==> src/rtl/minibus_uart_tx_if.sv <==
// minibus request/response bundle between the decoder and a slave.
// Requests are one-cycle pulses; the slave answers exactly one cycle later.
interface minibus_uart_tx_if;
  logic [31:0] req_addr;
  logic        req_ren;
  logic        req_wen;
  logic [31:0] req_wdata;
  logic [31:0] res_rdata;
  logic        res_ready;
  logic        res_error;

  modport master (
    output req_addr, req_ren, req_wen, req_wdata,
    input  res_rdata, res_ready, res_error
  );

  modport slave (
    input  req_addr, req_ren, req_wen, req_wdata,
    output res_rdata, res_ready, res_error
  );
endinterface

==> src/rtl/minibus_uart_tx.sv <==
// minibus_uart_tx: minibus slave with a TX FIFO feeding an 8N1 serialiser.
// Offsets: 0 DATA, 1 STATUS, 2 DIV, 3 unmapped (error response).
module minibus_uart_tx #(
  parameter int FIFO_DEPTH = 8,
  parameter int DIV_RESET  = 434,
  parameter int DIV_WIDTH  = 16
) (
  input  logic             clk,
  input  logic             nrst,
  minibus_uart_tx_if.slave bus,
  output logic             tx
);
  localparam int AW = $clog2(FIFO_DEPTH);
  localparam int CW = AW + 1;
  localparam logic [DIV_WIDTH-1:0] ONE = DIV_WIDTH'(1);
  localparam logic [DIV_WIDTH-1:0] TWO = DIV_WIDTH'(2);

  typedef enum logic [1:0] {
    IDLE,
    START,
    DATA,
    STOP
  } state_e;

  state_e               state_q;
  logic [7:0]           shift_q;
  logic [DIV_WIDTH-1:0] fdiv_q;
  logic [DIV_WIDTH-1:0] baud_q;
  logic [2:0]           bit_q;
  logic                 tx_q;

  logic [7:0]           mem_q [FIFO_DEPTH];
  logic [AW-1:0]        wptr_q, wptr_d;
  logic [AW-1:0]        rptr_q, rptr_d;
  logic [CW-1:0]        count_q, count_d;
  logic                 ovf_q, ovf_d;
  logic [DIV_WIDTH-1:0] div_q, div_d;
  logic                 res_ready_q, res_ready_d;
  logic                 res_error_q, res_error_d;
  logic [31:0]          res_rdata_q, res_rdata_d;

  logic                 wr, rd, req;
  logic                 sel_data, sel_stat, sel_div, sel_bad;
  logic                 full, empty, busy;
  logic                 push, push_ok, pop;
  logic [DIV_WIDTH-1:0] wdiv;
  logic [31:0]          status;
  logic                 unused_ok;

  assign wr  = bus.req_wen;
  assign rd  = bus.req_ren & ~bus.req_wen;
  assign req = bus.req_ren | bus.req_wen;

  assign sel_data = bus.req_addr[3:2] == 2'd0;
  assign sel_stat = bus.req_addr[3:2] == 2'd1;
  assign sel_div  = bus.req_addr[3:2] == 2'd2;
  assign sel_bad  = bus.req_addr[3:2] == 2'd3;

  assign full  = count_q == CW'(FIFO_DEPTH);
  assign empty = count_q == '0;
  assign busy  = state_q != IDLE;

  // A pop in the same cycle frees the slot a full-FIFO push needs.
  assign pop     = (state_q == IDLE) && !empty;
  assign push    = wr && sel_data;
  assign push_ok = push && (!full || pop);

  assign wdiv   = bus.req_wdata[DIV_WIDTH-1:0];
  assign status = {16'd0, 8'(count_q), 4'd0, ovf_q, busy, empty, full};

  always_comb begin
    wptr_d  = push_ok ? wptr_q + AW'(1) : wptr_q;
    rptr_d  = pop ? rptr_q + AW'(1) : rptr_q;
    count_d = count_q + CW'(push_ok) - CW'(pop);
    ovf_d   = ovf_q;
    if (rd && sel_stat) ovf_d = 1'b0;
    if (push && !push_ok) ovf_d = 1'b1;
    div_d = div_q;
    if (wr && sel_div) div_d = (wdiv < TWO) ? TWO : wdiv;
  end

  always_comb begin
    res_ready_d = req;
    res_error_d = req && sel_bad;
    res_rdata_d = '0;
    if (rd) begin
      unique case (1'b1)
        sel_stat: res_rdata_d = status;
        sel_div:  res_rdata_d = 32'(div_q);
        default:  res_rdata_d = '0;
      endcase
    end
  end

  always_ff @(posedge clk) begin
    if (!nrst) begin
      wptr_q      <= '0;
      rptr_q      <= '0;
      count_q     <= '0;
      ovf_q       <= 1'b0;
      div_q       <= DIV_WIDTH'(DIV_RESET);
      res_ready_q <= 1'b0;
      res_error_q <= 1'b0;
      res_rdata_q <= '0;
    end else begin
      wptr_q      <= wptr_d;
      rptr_q      <= rptr_d;
      count_q     <= count_d;
      ovf_q       <= ovf_d;
      div_q       <= div_d;
      res_ready_q <= res_ready_d;
      res_error_q <= res_error_d;
      res_rdata_q <= res_rdata_d;
    end
  end

  always_ff @(posedge clk) begin
    if (push_ok) mem_q[wptr_q] <= bus.req_wdata[7:0];
  end

  // Each bit lasts fdiv clocks: baud loads fdiv-1 on entry, moves on at 0.
  always_ff @(posedge clk) begin
    if (!nrst) begin
      state_q <= IDLE;
      shift_q <= '0;
      fdiv_q  <= DIV_WIDTH'(DIV_RESET);
      baud_q  <= '0;
      bit_q   <= '0;
      tx_q    <= 1'b1;
    end else begin
      unique case (state_q)
        IDLE: begin
          tx_q <= 1'b1;
          if (pop) begin
            shift_q <= mem_q[rptr_q];
            fdiv_q  <= div_q;
            baud_q  <= div_q - ONE;
            tx_q    <= 1'b0;
            state_q <= START;
          end
        end
        START: begin
          if (baud_q == '0) begin
            baud_q  <= fdiv_q - ONE;
            bit_q   <= '0;
            tx_q    <= shift_q[0];
            shift_q <= {1'b0, shift_q[7:1]};
            state_q <= DATA;
          end else begin
            baud_q <= baud_q - ONE;
          end
        end
        DATA: begin
          if (baud_q == '0) begin
            baud_q <= fdiv_q - ONE;
            if (bit_q == 3'd7) begin
              tx_q    <= 1'b1;
              state_q <= STOP;
            end else begin
              bit_q   <= bit_q + 3'd1;
              tx_q    <= shift_q[0];
              shift_q <= {1'b0, shift_q[7:1]};
            end
          end else begin
            baud_q <= baud_q - ONE;
          end
        end
        STOP: begin
          if (baud_q == '0) state_q <= IDLE;
          else baud_q <= baud_q - ONE;
        end
        default: state_q <= IDLE;
      endcase
    end
  end

  assign tx            = tx_q;
  assign bus.res_ready = res_ready_q;
  assign bus.res_error = res_error_q;
  assign bus.res_rdata = res_rdata_q;

  assign unused_ok = ^{bus.req_addr, bus.req_wdata};
endmodule

==> src/flat_wrapper.sv <==
// flat-port wrapper written by rule: the top's interface ports become plain ports
module minibus_uart_tx_flat 
#(
  parameter int FIFO_DEPTH = 8,
  parameter int DIV_RESET  = 434,
  parameter int DIV_WIDTH  = 16
)
  (clk, nrst, tx, bus_req_addr, bus_req_ren, bus_req_wen, bus_req_wdata, bus_res_rdata, bus_res_ready, bus_res_error);
  minibus_uart_tx_if bus_i ();
  input  logic clk;
  input  logic nrst;
  output logic tx;
  input wire logic [$bits(bus_i.req_addr)-1:0] bus_req_addr;
  input wire logic [$bits(bus_i.req_ren)-1:0] bus_req_ren;
  input wire logic [$bits(bus_i.req_wen)-1:0] bus_req_wen;
  input wire logic [$bits(bus_i.req_wdata)-1:0] bus_req_wdata;
  output wire logic [$bits(bus_i.res_rdata)-1:0] bus_res_rdata;
  output wire logic [$bits(bus_i.res_ready)-1:0] bus_res_ready;
  output wire logic [$bits(bus_i.res_error)-1:0] bus_res_error;
  assign bus_i.req_addr = bus_req_addr;
  assign bus_i.req_ren = bus_req_ren;
  assign bus_i.req_wen = bus_req_wen;
  assign bus_i.req_wdata = bus_req_wdata;
  assign bus_res_rdata = bus_i.res_rdata;
  assign bus_res_ready = bus_i.res_ready;
  assign bus_res_error = bus_i.res_error;
  minibus_uart_tx #(.FIFO_DEPTH(FIFO_DEPTH), .DIV_RESET(DIV_RESET), .DIV_WIDTH(DIV_WIDTH)) u_core (.clk(clk), .nrst(nrst), .bus(bus_i), .tx(tx));
endmodule
==> config.mk <==
export PLATFORM = ihp-sg13g2
export DESIGN_NAME = minibus_uart_tx_flat
export DESIGN_NICKNAME = d
export VERILOG_FILES = /design/src/rtl/minibus_uart_tx_if.sv /design/src/rtl/minibus_uart_tx.sv /design/src/flat_wrapper.sv
export SDC_FILE = /design/constraint.sdc
export NUM_CORES = 1
export LEC_CHECK = 0
export ABC_AREA = 1
export BUFFER_PORTS_ARGS = -buffer_cell sg13g2_buf_2
export CORE_MARGIN = 20
export CORE_UTILIZATION = 34
export CTS_CLUSTER_DIAMETER = 60
export CTS_CLUSTER_SIZE = 5
export DETAILED_ROUTE_END_ITERATION = 6
export HOLD_SLACK_MARGIN = 0.08
export SYNTH_ARGS = -nofsm -noshare
export SYNTH_HDL_FRONTEND = slang
export SYNTH_SLANG_ARGS = --single-unit
==> constraint.sdc <==
create_clock -name clk -period 2.6 [get_ports clk]
set_input_delay 0.39 -clock clk [delete_from_list [all_inputs] [get_ports clk]]
set_output_delay 0.39 -clock clk [all_outputs]
set_load 0.03 [all_outputs]
# [After elaboration in Yosys (flattened, before gate mapping)]
# Memories as Yosys holds them, arrays and structs flattened. A register that Yosys moved wholly into a read port is not among the register bits.
# Cells that the tools add are included.
[classes] n_addsub=8 n_lt_le_gt_ge=1 eq_ne=15 muxes=32 n_bitwise=3 n_reduce_logical=27
[ops] operator="$mux W16" n=4
[ops] operator="$pmux W16 S3" n=1
[ops] operator="$sub A16 B1 Y16 const B" n=3
[ops] operator="$mux W8" n=4
[ops] operator="$pmux W16 S2" n=1
[ops] operator="$pmux W8 S3" n=1
[ops] operator="$logic_not A16 Y1" n=1
[ops] operator="$lt A16 B2 Y1 const B" n=1
[ops] operator="$mux W3" n=5
[ops] operator="$mux W2" n=5
[ops] operator="$ne A2 B1 Y1 const B" n=5
[ops] operator="$reduce_and A5 Y1" n=2
[ops] operator="$add A3 B1 Y3 const B" n=3
[ops] operator="$eq A2 B2 Y1 const B" n=4
[ops] operator="$mux W1" n=8
[ops] operator="$pmux W2 S4" n=1
[ops] operator="$logic_and A1 B1 Y1" n=7
[ops] operator="$pmux W3 S2" n=1
[ops] operator="$reduce_and A2 Y1" n=3
[ops] operator="$reduce_bool A2 Y1" n=3
[ops] operator="$add A4 B1 Y4" n=1
[ops] operator="$eq A2 B1 Y1 const B" n=2
[ops] operator="$eq A4 B4 Y1 const B" n=1
[ops] operator="$logic_not A2 Y1" n=2
[ops] operator="other kinds (14)" n=17
[word_totals] register_bits=107 mem_bits_rw=64 input_bits=68 out_inout_bits=35 elab_cells=101 n_memories=1
[mem_list] name="u_core.mem_q" words=8 width=8 read_ports=1 rd_clocked_by_memory_dff=1 write_ports=1 line="minibus_uart_tx.sv:32" rtl="logic [7:0] mem_q [FIFO_DEPTH];"

# [Longest topological paths before layout]
# Gate-level depths: netlist (run 1).
[logic_depth] ltp_word=8 ltp_mapped=17 ltp_nobuf=13

# [Worst setup path before layout (run 1)]
# Ideal clock, no wire load.
[synth_path] path_kind="register -> register" start="register u_core.baud_q[0]" end="register u_core.shift_q[1]" arrival_time_ns=1.774 required_ns=2.481 setup_slack_ns=0.707 stages_incl_launch_ff=18 path_buffers=4 period_less_slack_ns=1.893 path_cell_list="dfrbpq_1 nor2_2 nand4_1 nor3_2 nand4_1 buf_4 nor3_2 nand4_1 nor2_2 buf_8 nand2_2 nand2_2 buf_8 inv_4 nor2b_2 buf_8 nor2_2 nor2_2"
[synth_between] elab_chain_cells=3 word_cells_on_any_way=4 classes_between="eq/ne: 2; reduce/logical: 2"
[synth_rtl] item="from (decl)" line="minibus_uart_tx.sv:28" rtl="logic [DIV_WIDTH-1:0] baud_q;"
[synth_rtl] item="from (signal assigned)" line="minibus_uart_tx.sv:137" rtl="baud_q <= div_q - ONE;"
[synth_rtl] item="from (signal assigned)" line="minibus_uart_tx.sv:144" rtl="baud_q <= fdiv_q - ONE;"
[synth_rtl] item="from (signal assigned)" line="minibus_uart_tx.sv:150" rtl="baud_q <= baud_q - ONE;"
[synth_rtl] item="$logic_not A16 Y1 (*)" line="minibus_uart_tx.sv:143, minibus_uart_tx.sv:154"
[synth_rtl] item="$ne A2 B1 Y1 (no line)"
[synth_rtl] item="$reduce_and A5 Y1 (no line) (*)"
[synth_rtl] item="to (signal assigned)" line="minibus_uart_tx.sv:135" rtl="shift_q <= mem_q[rptr_q];"
[synth_rtl] item="to (signal assigned)" line="minibus_uart_tx.sv:147" rtl="shift_q <= {1'b0, shift_q[7:1]};"
[synth_rtl] item="to (signal assigned)" line="minibus_uart_tx.sv:162" rtl="shift_q <= {1'b0, shift_q[7:1]};"
[synth_rtl] item="to (decl)" line="minibus_uart_tx.sv:26" rtl="logic [7:0] shift_q;"
# Every way passes the cells marked *; elsewhere a longest branch is shown, timed or not.
# A chain may end at the register's enable or synchronous reset.

# [Final worst setup path (run 1)]
[layout_path] start="register u_core.baud_q[0]" end="register u_core.shift_q[6]"
# The elaborated chain is that of the path after synthesis.

==> out/qor.txt, run 1 <==
Max-Cap Viols: 0
total of warnings raised by yosys: 1
htree depth: 5
Die Height: 249 µm
TritonCTS clock tree: built
routed wire length: 29600 µm
CTS root buffer: buf_8
Fin Setup TNS: 0 ns
worst-skew pair later-pin latency: 0.37 ns
WHS Path Cells: 3
Sw Pwr: 2290 µW
P&R area growth vs syn: 21.0%
# diodes: 0
Post-Route Skew: 0.00852 ns
worst path cell trace: nor2_2, nand4_1, nor3_2, nand4_1, nor3_2, nand4_1, nor2_2, nand2_2, nand2_2, inv_4, nor2b_2, nor2_2, nor2_2
IO Count: 103
status: finished, violations left
vias in the first global route: 7090
Crit Path Max Fanout: 8
first-pass GRT wire length: 45800 µm
Post-CTS Resized: 0
fin. max-slew vios: 0
layout cell share with drive strength beyond 1: 0.0906
worst min-delay path class: in -> reg
tap cells: 0
reg2reg start: u_core.baud_q[0]
CTS Hold Bufs: 0
site row count: 54
crit-path most repeated cell: nor2_2
Mapped Area: 14900 µm²
Worst slew margin: 0.833
VDD IR-drop max: 0.0103 V
CP required: 2.85 ns
Die W: 249 µm
failing checks: fanout limit
GP Congestion: 0.491
post-layout min period: 2.01 ns
final hold violation count: 0
top_reg_cell synth: dfrbpq_1
largest net degree at the start of global routing: 17
core region area: 42600 µm²
Metal4 WL: 928 µm
Syn Area/Cell: 14.6 µm²
setup violators final: 0
Final ANT Viol Nets: 0
Buffers on Ports: 40
worst-margin pin slew: 0.420 ns
fin area: 18000 µm²
biggest cell delay along the critical path: 0.22 ns
leak pwr: 1.62 µW
vias: 7049
r2r worst-path depth: 13
Clk network pwr share: 0.306
die footprint: 62200 µm²
DR top layer: Metal4
pwr/cell area: 481 nW/µm²
min-delay src: bus_req_wdata[10]
sequential share of the synthesized area: 0.519
fin nets: 1359
FMAX: 497 MHz
GRT overflow: 0
clock tree buffer depth: 3
Net Sw Frac: 0.264
Metal3 routed WL: 13100 µm
initial core utilization: 0.350
Slowest cell on crit path: dfrbpq_1
pins over their fanout limit: 1
Sink Count: 158
CP Launch Type: flip-flop
Worst Path Class, Setup: reg -> reg
drt wl/cell: 22.9 µm
Metal2 wire length: 15600 µm
DR pass1 iterations: 4
RSZ-0062 raised after global routing: no
Clock transition at path regs: 0.03 ns
Combinational Power Share: 0.220
HPWL after detailed placement: 22800 µm
GRT Overall Usage: 0.0640
Final period util: 0.773
initial drt markers: 349
Worst Setup SP: u_core.baud_q[0]
initial antenna violation count: 0
Cells after Synth: 1018
vias per cell: 5.46
Seq pwr share: 0.475
Crit. End Element: flip-flop
DRC errors left: 0
Setup Buffers After CTS: 0
number of CTS-inserted buffers: 49
post-synthesis register bit count: 158
Int Power: 6380 µW
Placement Cell Area: 16500 µm²
Critical Path AT: 2.26 ns
Yosys cell types: 32
cells by family after synthesis:
kind of cell	count (synthesis)	share of synthesized area
buffers and inverters	182	0.0808
AOI/OAI and AO/OA	295	0.181
other	2	0.000974
and+or+nand+nor	363	0.200
DFF	158	0.519
xor gates and xnor gates	18	0.0175
layout make-up:
type	count	area (µm²)
clock buffer	49	1500
clock inverter	2	10.9
fill	2647	24600
inverter	109	601
multi-input combinational	676	5950
sequential	158	7740
tie	174	1260
timing repair buffer	123	965
critical path, delay by kind of cell (launching register included):
| family | cells | cell delay [ns] |
|---|---|---|
| buffers and inverters | 1 | 0.04 |
| AND/OR/NAND/NOR | 12 | 1.62 |
| flip-flops | 1 | 0.22 |
cell usage after synthesis, types with 4 or more instances:
master    count  area share
a21oi_1     104       0.063
a22oi_1       9      0.0065
buf_1        65       0.032
dfrbpq_1    158        0.52
inv_1       107       0.039
nand2_1     143       0.070
nand2b_1     12      0.0073
nand3_1      40       0.024
nand4_1      12      0.0088
nor2_1       85       0.041
nor2_2       19       0.014
nor2b_1      11      0.0067
nor3_1       24       0.015
nor4_1        4      0.0029
o21ai_1     180        0.11
xnor2_1      14       0.014
xor2_1        4      0.0039
layout by cell type (no fill, tap or decap), drive strengths merged, types with 27 or more instances in the layout:
cell type    n
nor3        27
nor2       104
a21oi      104
dfrbpq     158
nand2      146
o21ai      180
buf        172
nand3       40
tiehi      158
inv        111
metal layers:
layer   GRT usage  vias up
Metal1          -     3852
Metal2      0.158     3083
Metal3      0.103      114
Metal4   0.000494        0
Metal5          0        -
power by group through the flow:
stage                     Clock (µW)  Combinational, µW  Sequential (µW)
after global placement             0               1850             4130
after floorplan                    0               1500             4070
final                           2650               1900             4110
after detailed placement           0               1870             4140
after global routing            2800               2140             4150
after CTS                       2680               1890             4120
sequential cells by signal (all words and copies together) (netlist names), 4 cells and up, named ones only:
register and flops:
u_core.shift_q 8, u_core.fdiv_q 16, u_core.baud_q 16, u_core.mem_q 64, u_core.count_q 4, u_core.div_q 16, u_core.bus.res_rdata 16
final timing paths:
check / end / slack (ns)
worst max-delay path: u_core.shift_q[6] / 0.59
worst min register to register: u_core.rptr_q[2] / 0.28
worst min-delay path: u_core.div_q[10] / 0.20
worst max register to register: u_core.shift_q[6] / 0.59
metrics by stage:
| step | power (µW) | setup slack, ns | cells | hold slack, ns | utilization |
|---|---|---|---|---|---|
| after floorplan | 5560 | 0.707 | 1190 | 0.257 | - |
| after global routing | 9100 | 0.314 | 1291 | 0.163 | 0.423 |
| after global placement | 5990 | 0.613 | 1240 | 0.271 | 0.388 |
| after detailed placement | 6020 | 0.586 | 1240 | 0.277 | 0.388 |
| after CTS | 8690 | 0.547 | 1291 | 0.172 | 0.423 |
| final | 8670 | 0.590 | 1291 | 0.196 | 0.423 |
No activity file was read; power rests on OpenSTA's default activity.
==> run 2, diff against run 1 <==
==> constraint.sdc (replaced) <==
create_clock -name clk -period 2.1 [get_ports clk]
set_input_delay 0.315 -clock clk [delete_from_list [all_inputs] [get_ports clk]]
set_output_delay 0.315 -clock clk [all_outputs]
set_load 0.03 [all_outputs]
==> out/qor.txt, run 2 (same netlist as run 1, synthesis figures left out) <==
htree depth: 5
fin. max-slew vios: 0
Buffers on Ports: 40
Biggest register: u_core.mem_q
layout cell share with drive strength beyond 1: 0.0979
P&R area growth vs syn: 22.1%
Worst slew margin: 0.848
VDD IR-drop max: 0.0109 V
dpl cells: 1242
core region area: 42600 µm²
GRT Overall Usage: 0.0639
# diodes: 0
final hold violation count: 0
Int Power: 7960 µW
worst min-delay path class: in -> reg
Crit Path Max Fanout: 5
Post-Route Skew: 0.00854 ns
Final period util: 0.933
Crit. End Element: flip-flop
Combinational Power Share: 0.226
initial drt markers: 347
Largest register FFs: 64
initial core utilization: 0.350
fin nets: 1375
Die Height: 249 µm
vias in the first global route: 7269
Final Non-Filler Cells: 1307
Final ANT Viol Nets: 0
Die W: 249 µm
Tot Pwr: 10800 µW
pwr/cell area: 594 nW/µm²
vias: 7188
drt wl/cell: 22.8 µm
TritonCTS clock tree: built
initial antenna violation count: 0
Metal3 routed WL: 13100 µm
FMAX: 511 MHz
die footprint: 62200 µm²
Sw Pwr: 2850 µW
Clk network pwr share: 0.303
setup violators final: 0
worst-margin pin slew: 0.381 ns
CTS root buffer: buf_8
Sink Count: 158
largest net degree at the start of global routing: 17
HPWL after detailed placement: 23000 µm
DRC errors left: 0
Max-Cap Viols: 0
pins over their fanout limit: 1
Worst Path Class, Setup: reg -> reg
post-layout min period: 1.96 ns
number of CTS-inserted buffers: 49
Clock transition at path regs: 0.03 ns
DR pass1 iterations: 5
routed wire length: 29800 µm
most common cell after layout, fill and taps aside: o21ai_1
CTS Hold Bufs: 0
IO Count: 103
Net Sw Frac: 0.264
Metal4 WL: 651 µm
Seq pwr share: 0.470
CP required: 2.36 ns
vias per cell: 5.50
DR top layer: Metal5
leak pwr: 1.60 µW
commonest non-fill, non-tap cells in the layout: o21ai_1, dfrbpq_1, tiehi, nand2_1, inv_1
Critical Path AT: 2.22 ns
GP Congestion: 0.491
site row count: 54
GRT overflow: 0
clock tree buffer depth: 3
first-pass GRT wire length: 45900 µm
tap cells: 0
status: finished, violations left
worst-skew pair later-pin latency: 0.37 ns
Metal2 wire length: 16000 µm
failing checks: fanout limit
CP Launch Type: flip-flop
==> run 2: changes by cell type in the layout (fill, tap and decap cells not counted), sizes merged <==
cell | previous run | this run
buf | 172 | 188
==> run 2: final cells by class <==
class	count	area, µm²
fill	2678	24400
sequential	158	7740
multi-input combinational	676	5970
clock buffer	49	1500
tie	174	1260
timing repair buffer	139	1110
inverter	109	601
clock inverter	2	10.9
==> run 2: power groups by stage <==
stage               logic (µW)  clock network [µW]  registers (µW)
floorplan                 1850                   0            5030
global placement          2290                   0            5110
detailed placement        2340                   0            5120
CTS                       2360                3330            5090
global route              2760                3470            5130
finish                    2450                3280            5090
==> run 2: timing repair <==
item / 4_1_cts / 5_1_grt
setup buffers: 0 / 14
endpoints found under the setup margin: 0 / 29
resized for setup: 0 / 9
==> run 2: per-layer routing <==
layer | global-route usage | vias up
Metal1 | - | 3877
Metal2 | 0.157 | 3169
Metal3 | 0.104 | 137
Metal4 | 0 | 5
Metal5 | 0 | -
==> run 2: per-stage QoR <==
| step | setup slack, ns | area [µm²] | util | hold WS, ns | TNS [ns] |
|---|---|---|---|---|---|
| CTS | 0.0805 | 18000 | 0.423 | 0.0986 | 0 |
| global route | -0.0260 | 18200 | 0.427 | 0.0889 | -0.0442 |
| floorplan | 0.207 | 16200 | - | 0.257 | 0 |
| detailed placement | 0.105 | 16500 | 0.388 | 0.280 | 0 |
| global placement | 0.182 | 16500 | 0.388 | 0.271 | 0 |
| finish | 0.142 | 18200 | 0.427 | 0.119 | 0 |
==> run 2: worst max-delay path, stage by stage (launching register included) <==
cell and delay [ns]:
dfrbpq_1 0.23, nor2_2 0.10, nand4_1 0.18, nor3_2 0.17, nand4_1 0.18, nor3_2 0.12
buf_1 0.13, nand2_1 0.06, nor2_1 0.13, nand3_1 0.16, buf_1 0.12, o21ai_1 0.09
nor2b_1 0.13, nor2_1 0.04
==> run 2: worst paths after layout <==
kind                            cells after the start          startpoint                  to  slack (ns)
worst min-delay path                                3   bus_req_wdata[10]    u_core.div_q[10]        0.12
worst max register to register                     13    u_core.baud_q[0]    u_core.baud_q[1]        0.14
worst max-delay path                               13    u_core.baud_q[0]    u_core.baud_q[1]        0.14
worst min register to register                      2  u_core.mem_q[4][7]  u_core.mem_q[4][7]        0.29
==> run 3, diff against run 2 <==
--- a/config.mk
+++ b/config.mk
@@ -13,6 +13,7 @@
 export CTS_CLUSTER_SIZE = 5
 export DETAILED_ROUTE_END_ITERATION = 6
 export HOLD_SLACK_MARGIN = 0.08
+export RECOVER_POWER = 50
 export SYNTH_ARGS = -nofsm -noshare
 export SYNTH_HDL_FRONTEND = slang
 export SYNTH_SLANG_ARGS = --single-unit
==> constraint.sdc (replaced) <==
create_clock -name clk -period 2.2 [get_ports clk]
set_input_delay 0.33 -clock clk [delete_from_list [all_inputs] [get_ports clk]]
set_output_delay 0.33 -clock clk [all_outputs]
set_load 0.03 [all_outputs]
==> out/qor.txt, run 3 (same netlist as run 1, synthesis figures left out) <==
status: finished, violations left
failing checks: fanout limit
largest net degree at the start of global routing: 17
Worst slew margin: 0.853
Die Height: 249 µm
Die W: 249 µm
end of the worst register-to-register path: u_core.baud_q[14]
Critical Path AT: 2.22 ns
Metal4 WL: 583 µm
Clock transition at path regs: 0.03 ns
Sink Count: 158
IO Count: 103
# diodes: 0
DRC errors left: 0
Placement Cell Area: 16500 µm²
Metal3 routed WL: 13100 µm
Biggest register: u_core.mem_q
CTS root buffer: buf_8
worst reg-to-reg setup slack: 0.24 ns
worst path cell trace: nor2_1, nand2_1, nor2_1, nand4_1, nor2_1, nand3_1, nor3_2, and3_1, nand2b_1, nand3_1, nand2_1, nor2_1, nor2_1
leak pwr: 1.62 µW
drt wl/cell: 22.4 µm
vias per cell: 5.45
Metal2 wire length: 15200 µm
Final ANT Viol Nets: 0
Crit Path Max Fanout: 6
initial antenna violation count: 0
fin area: 18000 µm²
CP required: 2.46 ns
Post-CTS Resized: 0
Worst Hold Endpoint: u_core.div_q[11]
Final Non-Filler Cells: 1292
worst min-delay path class: in -> reg
post-layout min period: 1.96 ns
CP Launch Type: flip-flop
initial drt markers: 269
Max-Cap Viols: 0
commonest non-fill, non-tap cells in the layout: o21ai_1, dfrbpq_1, tiehi, nand2_1, inv_1
Fin Setup TNS: 0 ns
reg2reg start: u_core.div_q[0]
WHS Path Cells: 3
P&R area growth vs syn: 20.8%
Top delay family on crit path: simple AND/OR/NAND/NOR gates
RSZ-0062 raised after global routing: no
TritonCTS clock tree: built
HPWL after detailed placement: 22400 µm
GP Congestion: 0.491
tap cells: 0
pwr/cell area: 568 nW/µm²
most common cell after layout, fill and taps aside: o21ai_1
vias in the first global route: 7149
final hold violation count: 0
clock tree buffer depth: 3
worst-margin pin slew: 0.369 ns
VDD IR-drop max: 0.00939 V
fillcell total: 2629
vias: 7042
die footprint: 62200 µm²
FMAX: 509 MHz
fin. max-slew vios: 0
core region area: 42600 µm²
first-pass GRT wire length: 45000 µm
initial core utilization: 0.350
Post-Route Skew: 0.0186 ns
site row count: 54
DR top layer: Metal4
routed wire length: 28900 µm
setup violators final: 0
Largest register FFs: 64
Layout Utilization: 0.422
GRT overflow: 0
DR pass1 iterations: 4
CP Buf/Inv Count: 0
Slowest cell on crit path: dfrbpq_1
worst-skew pair later-pin latency: 0.38 ns
CTS Hold Bufs: 0
Buffers on Ports: 40
Crit. End Element: flip-flop
Worst Path Class, Setup: reg -> reg
layout cell share with drive strength beyond 1: 0.0759
final hold slack: 0.129 ns
crit-path most repeated cell: nor2_1
fin nets: 1360
r2r worst-path depth: 13
biggest cell delay along the critical path: 0.23 ns
htree depth: 5
number of CTS-inserted buffers: 49
Final period util: 0.892
GRT Overall Usage: 0.0630
pins over their fanout limit: 1
min-delay src: bus_req_wdata[11]
dpl cells: 1239
run 3: cell count changes in the layout (fill, tap and decap cells not counted), moves of 4 or more:
cell	change
nor2_2	-4
buf_1	+8
buf_2	-21
nor2_1	+4
run 3: worst max-delay path by stage:
stage | from | endpoint | cells past startpoint
after floorplan | u_core.baud_q[0] | u_core.shift_q[1] | 17
after CTS | u_core.baud_q[0] | u_core.bit_q[0] | 13
after detailed placement | u_core.div_q[0] | u_core.baud_q[14] | 13
after global routing | u_core.baud_q[0] | u_core.bit_q[0] | 14
final | u_core.div_q[0] | u_core.baud_q[14] | 13
after global placement | u_core.div_q[0] | u_core.baud_q[14] | 13
run 3: final cells by class:
cell class	instances	area [µm²]	area share
multi-input combinational	676	5950	0.330
timing repair buffer	124	940	0.0522
tie	174	1260	0.0701
clock inverter	2	10.9	0.000605
sequential	158	7740	0.430
clock buffer	49	1500	0.0835
inverter	109	599	0.0333
run 3: per-layer routing:
layer,vias up,global-route usage
Metal4,0,0
Metal1,3836,-
Metal2,3099,0.152
Metal3,107,0.104
Metal5,-,0
run 3: per-stage QoR:
stage	total power [µW]	setup WS (ns)
2_1_floorplan	6570	0.307
3_3_place_gp	7070	0.275
3_5_place_dp	7110	0.246
4_1_cts	10300	0.203
5_1_grt	10800	0.00576
6_report	10200	0.237
run 3: worst min-delay path, stage by stage:
cell	delay, ns
buf_2	0.06
inv_1	0.03
a21oi_1	0.05
run 3: repair_timing:
| action | CTS | global route |
|---|---|---|
| endpoints found under the hold margin | 0 | 0 |
| setup buffers | 0 | 2 |
| endpoints found under the setup margin | 0 | 10 |
run 3: power by group:
part	switching [µW]	internal [µW]
registers	259	4590
clock network	973	2160
logic	1450	799
total	2680	7550
